[config.mk]
export PLATFORM = asap7
export DESIGN_NAME = execute_br_redirect
export DESIGN_NICKNAME = d
export VERILOG_FILES = /design/src/rtl/execute_br_redirect.sv
export SDC_FILE = /design/constraint.sdc
export NUM_CORES = 1
export LEC_CHECK = 0
export BUFFER_PORTS_ARGS = -buffer_cell BUFx4_ASAP7_75t_R
export CAP_MARGIN = 20
export CORE_ASPECT_RATIO = 1.75
export CORE_UTILIZATION = 30
export CORNER = BC
export DETAILED_ROUTE_END_ITERATION = 10
export MAX_ROUTING_LAYER = M5
export PLACE_DENSITY = 0.54
export SETUP_SLACK_MARGIN = 15.0
export SLEW_MARGIN = 5
export SYNTH_ARGS = -nofsm -noshare
export SYNTH_HDL_FRONTEND = slang
export SYNTH_SLANG_ARGS = --single-unit
[constraint.sdc]
# times in ps, capacitances in fF
create_clock -name clk -period 440 [get_ports clk]
set_clock_uncertainty 5 [all_clocks]
set_input_delay 66 -clock clk [delete_from_list [all_inputs] [get_ports clk]]
set_output_delay 66 -clock clk [all_outputs]
set_load 1 [all_outputs]
[src/rtl/execute_br_redirect.sv]
`default_nettype none
// ============================================================================
// Module      : execute_br_redirect
// Description : Converts resolved taken branches from execute into a
//               registered fetch-redirect request and advances the epoch.
// Revision    : 1.0 - initial release
// ============================================================================
module execute_br_redirect #(
    parameter int EPOCH_W = 2,
    parameter int REGSZ   = 32
) (
    input  logic               clk,
    input  logic               reset,
    input  logic               input_valid,
    input  logic [EPOCH_W-1:0] in_epoch,
    input  logic               br_taken,
    input  logic [REGSZ-1:0]   br_dest,
    input  logic [REGSZ-1:0]   pc,
    input  logic               inst_lk,
    output logic               exe_stall,
    output logic               redirect_valid,
    input  logic               redirect_ready,
    output logic [REGSZ-1:0]   redirect_pc,
    output logic [EPOCH_W-1:0] redirect_epoch,
    output logic [EPOCH_W-1:0] cur_epoch,
    output logic               lr_valid,
    output logic [REGSZ-1:0]   lr_value
);

    localparam logic [0:0] c_IDLE = 1'b0;
    localparam logic [0:0] c_PEND = 1'b1;

    logic [0:0]         r_state;
    logic               r_redirect_valid;
    logic [REGSZ-1:0]   r_redirect_pc;
    logic [EPOCH_W-1:0] r_redirect_epoch;
    logic [EPOCH_W-1:0] r_cur_epoch;
    logic               r_lr_valid;
    logic [REGSZ-1:0]   r_lr_value;

    logic               w_epoch_match;
    logic               w_stall;
    logic               w_acc;
    logic               w_take;
    logic               w_transfer;
    logic [EPOCH_W-1:0] w_next_epoch;
    logic [REGSZ-1:0]   w_target;
    logic [REGSZ-1:0]   w_link;
    logic               w_unused;

    // Tag mismatch marks a wrong-path instruction: it neither stalls nor acts.
    assign w_epoch_match = input_valid && (in_epoch == r_cur_epoch);
    assign w_stall       = (r_state == c_PEND) && !redirect_ready && w_epoch_match;
    assign w_acc         = w_epoch_match && !w_stall;
    assign w_take        = w_acc && br_taken;
    assign w_transfer    = r_redirect_valid && redirect_ready;
    assign w_next_epoch  = r_cur_epoch + EPOCH_W'(1);
    assign w_target      = {br_dest[REGSZ-1:2], 2'b00};
    assign w_link        = pc + REGSZ'(4);
    assign w_unused      = &{1'b0, br_dest[1:0]};

    always_ff @(posedge clk or posedge reset) begin
        if (reset) begin
            r_state          <= c_IDLE;
            r_redirect_valid <= 1'b0;
            r_redirect_pc    <= '0;
            r_redirect_epoch <= '0;
            r_cur_epoch      <= '0;
            r_lr_valid       <= 1'b0;
            r_lr_value       <= '0;
        end else begin
            r_lr_valid <= w_acc && inst_lk;
            if (w_acc && inst_lk) begin
                r_lr_value <= w_link;
            end

            // A taken branch in PEND is only accepted when ready is high, so
            // reloading here implies the previous request has transferred.
            case (r_state)
                c_IDLE: begin
                    if (w_take) begin
                        r_state          <= c_PEND;
                        r_redirect_valid <= 1'b1;
                        r_redirect_pc    <= w_target;
                        r_redirect_epoch <= w_next_epoch;
                        r_cur_epoch      <= w_next_epoch;
                    end
                end
                c_PEND: begin
                    if (w_take) begin
                        r_redirect_valid <= 1'b1;
                        r_redirect_pc    <= w_target;
                        r_redirect_epoch <= w_next_epoch;
                        r_cur_epoch      <= w_next_epoch;
                    end else if (w_transfer) begin
                        r_state          <= c_IDLE;
                        r_redirect_valid <= 1'b0;
                    end
                end
                default: begin
                    r_state          <= c_IDLE;
                    r_redirect_valid <= 1'b0;
                end
            endcase
        end
    end

    assign exe_stall      = w_stall;
    assign redirect_valid = r_redirect_valid;
    assign redirect_pc    = r_redirect_pc;
    assign redirect_epoch = r_redirect_epoch;
    assign cur_epoch      = r_cur_epoch;
    assign lr_valid       = r_lr_valid;
    assign lr_value       = r_lr_value;

`ifdef SIM
    always @(posedge clk) begin
        if (input_valid === 1'b1 && ($isunknown(br_taken) || $isunknown(inst_lk))) begin
            $fatal(1, "execute_br_redirect: br_taken/inst_lk unknown while input_valid");
        end
    end
`endif

endmodule
`default_nettype wire
==> results.txt, run 1 <==
Maximum number of pins on one net before global-route repair - 68
Final total power - 1.22 mW
Max-slew violations - 0
Number of detailed-route iterations in the first pass - 3
Total standard cell area after synthesis - 57.2 um2
Post-CTS Resized - 0
Final design area excluding fillers - 77.4 um2
Synthesis warning total - 1
Most frequently used cell type in the post-synthesis netlist - INVx1
Count of non-filler cells in the finished layout - 723
Wire per inst - 1.85 um
Share of synthesized registers carrying an async set or reset - 100%
Residual DRC count - 0
Number of standard cells after synthesis - 393
Tightest Pin Transition - 257 ps
Overall global routing resource usage - 8.57%
Placement Setup Slack - 148 ps
Maximum capacitance violations - 0
Setup bufs post-CTS - 0
Largest area contributor in the synthesized netlist - DFFASRHQNx1
Routed wl M3 - 678 um
DR iter-0 viols - 46
Uppermost signal routing layer after detailed routing - M5
Share of total power in the clock network - 13.9%
Critical path arrival - 308 ps
Leakage component of the power - 39.4 nW
Switching power - 0.366 mW
Num CTS Buffers - 9
Area of placed instances - 75.6 um2
Max-slew headroom - 19.6%
Crit path launch type - register
Mean instance size in the synthesized netlist - 0.146 um2
DIE WIDTH - 12.4 um
Main flop type after synthesis - DFFASRHQNx1
Setup slack of the critical path after layout - 160 ps
Share of total power in combinational logic - 46.8%
Wire length on M4 - 74 um
Clock transition at the registers of the reported paths - 16 ps
# H-tree levels - 3
Hold-fix buffers at CTS - 0
Category of cells accounting for the largest share of critical-path delay - simple AND/OR/NAND/NOR gates
Final routed wirelength across all metal layers - 1340 um
Total inserted antenna cells - 0
Instance count after placement with tap cells included - 707
First-pass GRT wire length - 2080 um
Maximum number of buffers from clock root to sink - 2
CP Cell Sequence - XNOR2x1 > OR4x2 > NAND2x1 > OA21x2
Area occupied by registers - 25.4 um2
Worst-case register-to-register setup slack - 160 ps
Unrepaired setup endpoints after global routing - no
Final worst-path cycle share - 63.6%
Biggest area contributors in the synthesized netlist - DFFASRHQNx1 (44%), OA21x2 (8.6%), NAND2x1 (7.3%)
Count of final setup violators - 0
Number of nets at the end of the flow - 656
Clock network latency to the later pin of the worst-skew pair - 46 ps
GRT overflow - 0
Final estimated routing congestion in global placement - 0.552
Number of fill cells in the layout - 1,010
Layout-stage area growth over the synthesis result - 35.3%
Worst Path Max Fanout - 64
Part of the total power dissipated in sequential elements - 39.4%
Fmax - 3.57 GHz
Power per Cell Area - 15,700 nW/um2
TritonCTS clock tree - done
Count of endpoints failing hold in the final timing report - 0
Clock sink count - 67
Count of input and output buffers - 138
Number of global-route vias before repair - 4,243
Starting Density - 30.5%
Unique masters post-synth - 35
Critical Setup Path Class - reg2reg
Vert. Die Dim - 20.3 um
Worst VDD drop - 0.00414 V
Proportion of netlist area held by the largest area contributor - 44.4%
Number of placement rows - 67
CP required - 468 ps
CP max-delay cell - OR4x2
Total area of multi-input combinational cells - 25.9 um2
Share of synthesized area occupied by flip-flops and latches - 44.4%
CTS root buf - BUFx4
Fraction of final layout cells sized beyond drive strength 1 - 41.4%
Aggregate negative setup slack - 0 ps
Via-per-instance ratio - 5.82
M2 routed wirelength after detailed routing - 450 um
HPWL after DPL - 1030 um
Count of boundary I/O pins - 143
Hold WC Path Type - in2reg
Sw Share - 30.1%
Synth Register Bits - 67
Remaining antenna violation count - 0
Core Box Area - 188 um2
Die outline area - 252 um2
Internal power component - 0.849 mW
Critical path's largest stage delay - 96 ps
Count of buffer and inverter cells on the critical path - 0
Vias - 4,211
Element type at the critical path end - register
Top cells by instance count after synthesis - INVx1 (72), DFFASRHQNx1 (67), NAND2x1 (48), OA21x2 (48), AND4x1 (18)
Time the worst path needs with I/O delays and setup - 280 ps
Run status - finished clean
## sequential cells by signal (all words and copies together), names as in the netlist
name,flops
lr_value,32
cur_epoch,2
lr_valid,1
redirect_pc,30
redirect_valid,1
r_state,1
## per-stage QoR
stage	hold WS (ps)	utilization [%]
floorplan	33.0	-
global placement	34.6	40.3
detailed placement	35.4	40.3
CTS	29.6	41.3
global route	29.2	41.3
finish	32.4	41.3
## cells by family after synthesis
kind of cell,count (synthesis),synth area share [%]
AOI/OAI and AO/OA,89,19.9
xor gates and xnor gates,14,3.98
buffers and inverters,99,10.1
DFF,67,44.4
other,2,0.153
and+or+nand+nor,122,21.4
## layer usage
metal  global-route usage, %  up-vias
M3                      13.8      199
M1                         -     1622
M5                      4.60        0
M4                      1.71      103
M7                         -        -
M2                      12.1     2287
M6                         -        0
## layout by cell type, fill, tap and decap left out
cell           n
AND2x2         6
AND3x1         9
AND3x2         2
AND4x1        18
AND4x2         6
AND5x1        10
AND5x2         1
AO21x1         3
AO22x1         1
AO31x2         3
AOI211x1      13
AOI21x1        6
AOI221x1       4
BUFx2          3
BUFx3          1
BUFx4        147
BUFx8          3
DFFASRHQNx1   67
INVx1         71
INVx2          2
INVx3          1
NAND2x1       48
NAND3x1        7
NOR2x1         8
OA211x2        3
OA21x2        48
OA31x2         3
OAI21x1        5
OR2x2          2
OR4x1          1
OR4x2          1
OR5x1          3
TIEHIx1       67
TIELOx1        2
XNOR2x1        2
XNOR2x2        3
XOR2x2         9
## final cells by class
type | instances | share of cell area (%)
tie cells | 69 | 3.90
flip-flops and latches | 67 | 32.8
clock inverters | 1 | 0.0942
inverters | 73 | 4.16
well taps | 134 | 5.05
repair buffers | 139 | 18.3
clock buffers | 15 | 2.15
multi-input cells | 225 | 33.5
## path summary, 6_finish.rpt
kind	startpoint	end	cells past startpoint
max	cur_epoch[1]	redirect_pc[3]	4
min	br_dest[18]	redirect_pc[18]	2
max reg2reg	cur_epoch[1]	redirect_pc[3]	4
min reg2reg	lr_value[10]	lr_value[10]	1
max in group asynchronous	reset	lr_value[5]	2
min in group asynchronous	reset	redirect_pc[8]	2
## power by group through the flow
stage	clock network [mW]	logic [mW]	registers, mW
final	0.169	0.568	0.479
after global routing	0.179	0.598	0.485
after CTS	0.174	0.577	0.479
after detailed placement	0	0.574	0.486
after global placement	0	0.572	0.484
after floorplan	0	0.329	0.477
Power figures use the tool's default switching activity.
==> run 2: changes to the inputs <==
--- a/config.mk
+++ b/config.mk
@@ -5,6 +5,7 @@
 export SDC_FILE = /design/constraint.sdc
 export NUM_CORES = 1
 export LEC_CHECK = 0
+export ABC_AREA = 1
 export BUFFER_PORTS_ARGS = -buffer_cell BUFx4_ASAP7_75t_R
 export CAP_MARGIN = 20
 export CORE_ASPECT_RATIO = 1.75
@@ -12,7 +13,7 @@
 export CORNER = BC
 export DETAILED_ROUTE_END_ITERATION = 10
 export MAX_ROUTING_LAYER = M5
-export PLACE_DENSITY = 0.54
+export PLACE_DENSITY = 0.55
 export SETUP_SLACK_MARGIN = 15.0
 export SLEW_MARGIN = 5
 export SYNTH_ARGS = -nofsm -noshare
==> constraint.sdc (replaced) <==
# times in ps, capacitances in fF
create_clock -name clk -period 225 [get_ports clk]
set_clock_uncertainty 5 [all_clocks]
set_input_delay 33.75 -clock clk [delete_from_list [all_inputs] [get_ports clk]]
set_output_delay 33.75 -clock clk [all_outputs]
set_load 1 [all_outputs]
==> results.txt, run 2 <==
Most used cells in the layout excluding fill and tap cells - BUFx4 (147), NAND2x1 (87), INVx1 (79)
Total inserted antenna cells - 0
Number of placement rows - 68
Final design area excluding fillers - 85.8 um2
Number of standard cells after synthesis - 440
Count of boundary I/O pins - 143
Core Box Area - 194 um2
Synthesis warning total - 1
Crit Reg-Reg Startpoint - cur_epoch[1]
Final total power - 2.47 mW
Count of endpoints failing hold in the final timing report - 0
Overall global routing resource usage - 8.36%
Final worst-path cycle share - 90.3%
Worst VDD drop - 0.00833 V
Main flop type after synthesis - DFFASRHQNx1
Via-per-instance ratio - 5.02
Placement Setup Slack - 19.8 ps
GRT overflow - 0
CP max-delay cell - DFFASRHQNx1
Most common cell after layout, fill and taps aside - BUFx4
Max-slew headroom - 78.8%
Die outline area - 261 um2
Maximum number of buffers from clock root to sink - 2
Layout-stage area growth over the synthesis result - 43.9%
Final estimated routing congestion in global placement - 0.533
Maximum capacitance violations - 0
Max-slew violations - 0
Area of placed instances - 81.0 um2
Min-delay src - pc[2]
Number of nets at the end of the flow - 766
Top cells by instance count after synthesis - NAND2x1 (88), INVx1 (80), NOR2x1 (72), DFFASRHQNx1 (67), AOI21x1 (34)
Time the worst path needs with I/O delays and setup - 203 ps
Proportion of netlist area held by the largest area contributor - 42.6%
First-pass GRT wire length - 2140 um
Num CTS Buffers - 9
Biggest area contributors in the synthesized netlist - DFFASRHQNx1 (43%), NAND2x1 (13%), NOR2x1 (11%)
CP Cell Sequence - XOR2x2 > NAND3x2 > NOR2x1 > BUFx4
Tightest Pin Transition - 67.9 ps
Starting Density - 30.7%
Number of detailed-route iterations in the first pass - 2
Hold path depth - 3
Clock network latency to the later pin of the worst-skew pair - 46 ps
Setup slack of the critical path after layout - 21.9 ps
Worst-case register-to-register setup slack - 22 ps
Hold WC Path Type - in2reg
TritonCTS clock tree - done
Hold worst-path end - lr_value[2]
Maximum number of pins on one net before global-route repair - 35
Worst Path Max Fanout - 3
DIE WIDTH - 12.7 um
Aggregate negative setup slack - 0 ps
CTS root buf - BUFx4
Hold Slack - 4.75 ps
Total standard cell area after synthesis - 59.6 um2
Critical Setup Path Class - reg2out
Vias - 4,188
Remaining antenna violation count - 0
DR iter-0 viols - 15
Count of input and output buffers - 138
Share of synthesized area occupied by flip-flops and latches - 42.6%
Largest area contributor in the synthesized netlist - DFFASRHQNx1
Clock sink count - 67
Unrepaired setup endpoints after global routing - yes
Count of final setup violators - 0
Crit path launch type - register
Critical path arrival - 164 ps
CP required - 186 ps
Final routed wirelength across all metal layers - 1320 um
Run status - finished clean
Fraction of final layout cells sized beyond drive strength 1 - 36.2%
Residual DRC count - 0
# H-tree levels - 3
Clock transition at the registers of the reported paths - 16 ps
Leakage component of the power - 46.2 nW
Wire per inst - 1.58 um
Share of synthesized registers carrying an async set or reset - 100%
Number of flip-flops under the largest register name - 32
Number of cells traversed by the worst register-to-register path - 7
Element type at the critical path end - primary output
Most frequently used cell type in the post-synthesis netlist - NAND2x1
Fmax - 4.92 GHz
HPWL after DPL - 1110 um
Number of global-route vias before repair - 4,317
Vert. Die Dim - 20.6 um
Power per Cell Area - 28,800 nW/um2
Synth Register Bits - 67
Mean instance size in the synthesized netlist - 0.135 um2
Unique masters post-synth - 24
Crit path launch - cur_epoch[1]
Critical path's largest stage delay - 49 ps
Worst R2R End - lr_value[2]
[run 2: cell count changes after synthesis, moves of 13 or more]
cell / before / now
AND4x1: 18 / 0
AOI211x1: 13 / 0
AOI21x1: 6 / 34
NAND2x1: 48 / 88
NOR2x1: 8 / 72
OA21x2: 48 / 1
OAI21x1: 5 / 33
[run 2: layout make-up]
class                      count  area [um2]
fill                        1052         109
multi-input combinational    273        28.8
sequential                    67        25.4
timing repair buffer         193        19.1
tap                          136        3.97
inverter                      81        3.57
tie                           69        3.02
clock buffer                  16        1.95
[run 2: per-layer routing]
metal | up-vias | GRT usage, % | wire length, um
M1 | 1735 | - | -
M2 | 2190 | 12.2 | 458
M3 | 194 | 13.9 | 701
M4 | 69 | 2.23 | 86
M5 | 0 | 2.85 | 74
M6 | 0 | - | 0
M7 | - | - | 0
[run 2: how the worst max path moves through the flow]
| stage | endpoint | cells past startpoint |
|---|---|---|
| floorplan | redirect_pc[10] | 8 |
| global placement | lr_value[21] | 8 |
| detailed placement | lr_value[0] | 8 |
| CTS | lr_value[21] | 8 |
| global route | lr_value[2] | 7 |
| finish | exe_stall | 4 |
[run 2: worst max-delay path: cells and delay by family (launching register included)]
| family | cells | cell delay, ps |
|---|---|---|
| AND/OR/NAND/NOR | 2 | 18 |
| XOR/XNOR | 1 | 33 |
| flip-flops | 1 | 49 |
| buffers and inverters | 1 | 18 |
[run 2: where the power goes]
part / internal (mW) / leakage, nW / total [mW] / switching [mW]
registers: 0.798 / 7.93 / 0.929 / 0.131
logic: 0.664 / 36.7 / 1.18 / 0.515
clock network: 0.211 / 1.58 / 0.366 / 0.155
[run 2: cells by family after synthesis]
family | count (synthesis) | share of synthesized area [%]
flops | 67 | 42.6
xor+xnor | 29 | 7.80
compound gates | 69 | 13.4
simple gates | 175 | 27.0
other cells | 2 | 0.147
buf+inv | 98 | 9.02
[run 2: timing repair]
action,in CTS,in global routing
hold endpoints to repair,50,0
setup buffers,0,4
endpoints found under the setup margin,0,26
resized for setup,0,0
hold buffers,34,0
[run 2: per-stage QoR]
step | utilization [%] | cells
2_1_floorplan | - | 507
3_3_place_gp | 41.7 | 781
3_5_place_dp | 41.7 | 781
4_1_cts | 44.0 | 831
5_1_grt | 44.2 | 835
6_report | 44.2 | 835
==> run 3: changes to the inputs <==
--- a/config.mk
+++ b/config.mk
@@ -8,7 +8,6 @@
 export ABC_AREA = 1
 export BUFFER_PORTS_ARGS = -buffer_cell BUFx4_ASAP7_75t_R
 export CAP_MARGIN = 20
-export CORE_ASPECT_RATIO = 1.75
 export CORE_UTILIZATION = 30
 export CORNER = BC
 export DETAILED_ROUTE_END_ITERATION = 10
==> results.txt, run 3 (synthesized netlist as in run 2, its figures left out) <==
Fraction of final layout cells sized beyond drive strength 1 - 35.5%
Num CTS Buffers - 9
Max-slew headroom - 79.1%
Run status - finished clean
CP max-delay cell - DFFASRHQNx1
DR iter-0 viols - 52
Wire length on M4 - 89 um
Hold WC Path Type - in2reg
First-pass GRT wire length - 2070 um
Max-slew violations - 0
Most used cells in the layout excluding fill and tap cells - BUFx4 (147), NAND2x1 (87), INVx1 (79)
Number of placement rows - 51
Maximum number of pins on one net before global-route repair - 33
Critical path's largest stage delay - 46 ps
Vias - 4,201
Critical Setup Path Class - reg2out
Worst Path Max Fanout - 2
M4 layer usage reported by global route - 2.03%
Leakage component of the power - 44.3 nW
Maximum number of buffers from clock root to sink - 2
Clock transition at the registers of the reported paths - 17 ps
Die outline area - 259 um2
Final worst-path cycle share - 89.3%
Area occupied by registers - 25.4 um2
Hold path depth - 3
Category of cells accounting for the largest share of critical-path delay - flip-flops
Clock sink count - 67
Hold Slack - 4.44 ps
Clock network latency to the later pin of the worst-skew pair - 46 ps
Min-delay src - pc[2]
Number of global-route vias before repair - 4,105
M2 usage - 15.2%
DIE WIDTH - 16.1 um
Core Box Area - 193 um2
Count of final setup violators - 0
Most common cell after layout, fill and taps aside - BUFx4
Final routed wirelength across all metal layers - 1290 um
GRT overflow - 0
Hold worst-path end - lr_value[2]
Number of nets at the end of the flow - 758
Remaining antenna violation count - 0
Number of flip-flops under the largest register name - 32
GR Layer Usage M3 - 11.3%
Count of endpoints failing hold in the final timing report - 0
Routed wl M3 - 570 um
Wire per inst - 1.62 um
Final design area excluding fillers - 83.9 um2
Total inserted antenna cells - 0
Final estimated routing congestion in global placement - 0.572
Internal power component - 1.66 mW
Power per Cell Area - 29,600 nW/um2
Tightest Pin Transition - 66.7 ps
HPWL after DPL - 1050 um
Number of cells traversed by the worst register-to-register path - 7
Count of input and output buffers - 138
CP Cell Sequence - XOR2x2 > NAND3x2 > NOR2x1 > BUFx4
Worst VDD drop - 0.00509 V
Sw Share - 33.0%
Critical path arrival - 162 ps
Global routing's busiest layer - M2
Crit Reg-Reg Startpoint - cur_epoch[1]
Residual DRC count - 0
Unrepaired setup endpoints after global routing - no
M2 routed wirelength after detailed routing - 576 um
Number of detailed-route iterations in the first pass - 4
Aggregate negative setup slack - 0 ps
Switching power - 0.820 mW
Count of buffer and inverter cells on the critical path - 1
Time the worst path needs with I/O delays and setup - 201 ps
Part of the total power dissipated in sequential elements - 37.2%
Crit path launch type - register
Share of total power in the clock network - 15.8%
Worst-case register-to-register setup slack - 27 ps
Overall global routing resource usage - 8.11%
Total area of multi-input combinational cells - 28.8 um2
# H-tree levels - 3
Worst R2R End - lr_value[0]
Maximum capacitance violations - 0
Vert. Die Dim - 16.1 um
Element type at the critical path end - primary output
TritonCTS clock tree - done
Share of total power in combinational logic - 47.0%
Fmax - 4.98 GHz
Crit path launch - cur_epoch[1]
CTS root buf - BUFx4
Via-per-instance ratio - 5.30
Count of boundary I/O pins - 143
CP required - 186 ps
Starting Density - 30.8%
Area of placed instances - 79.0 um2
Number of fill cells in the layout - 1,027
Layout-stage area growth over the synthesis result - 40.7%
## run 3: cell count changes in the layout (fill, tap and decap cells not counted), sizes merged
cell	delta
BUF	-11
INV	+3
## run 3: power by group through the flow
stage / Sequential [mW] / Combinational, mW / Clock [mW]
after floorplan: 0.935 / 0.628 / 0
after global placement: 0.940 / 1.15 / 0
after detailed placement: 0.944 / 1.16 / 0
after CTS: 0.929 / 1.18 / 0.403
after global routing: 0.936 / 1.23 / 0.416
final: 0.925 / 1.17 / 0.392
## run 3: metal layers
layer  vias to the layer above  part of all wire, %
M1                        1719                    -
M2                        2228                   45
M3                         198                   44
M4                          56                  6.9
M5                           0                  3.9
M6                           0                    0
M7                           -                    0
## run 3: cell type report
cell class	count	share of cell area [%]
Multi-Input combinational cell	273	34.3
Sequential cell	67	30.3
Timing Repair Buffer	185	21.5
Inverter	81	4.26
Tie cell	69	3.60
Tap cell	102	3.54
Clock buffer	13	2.14
Clock inverter	3	0.348
## run 3: what timing repair did
item,4_1_cts,5_1_grt
hold endpoints to repair,50,0
gates resized for setup,0,1
hold buffers,34,0
endpoints found under the setup margin,0,20
setup buffers,0,3
## run 3: metrics by stage
| step | utilization, % | cells | total power, mW | setup WS [ps] |
|---|---|---|---|---|
| floorplan | - | 507 | 1.56 | 36.2 |
| global route | 43.4 | 793 | 2.58 | 16.1 |
| CTS | 43.2 | 790 | 2.51 | 16.0 |
| detailed placement | 40.9 | 740 | 2.10 | 20.0 |
| finish | 43.4 | 793 | 2.48 | 24.1 |
| global placement | 40.9 | 740 | 2.09 | 22.9 |
## run 3: worst max-delay path by stage
stage | depth (start not counted) | endpoint
2_1_floorplan | 8 | redirect_pc[10]
3_3_place_gp | 7 | lr_value[7]
3_5_place_dp | 7 | lr_value[12]
4_1_cts | 4 | exe_stall
5_1_grt | 4 | exe_stall
6_report | 4 | exe_stall
## run 3: worst reg2reg max path, stage by stage (launching register included)
cell	delay, ps
DFFASRHQNx1	46
XOR2x2	27
NAND3x2	15
NOR2x2	14
NAND2x2	18
BUFx3	32
NOR2x1	18
AOI21x1	11
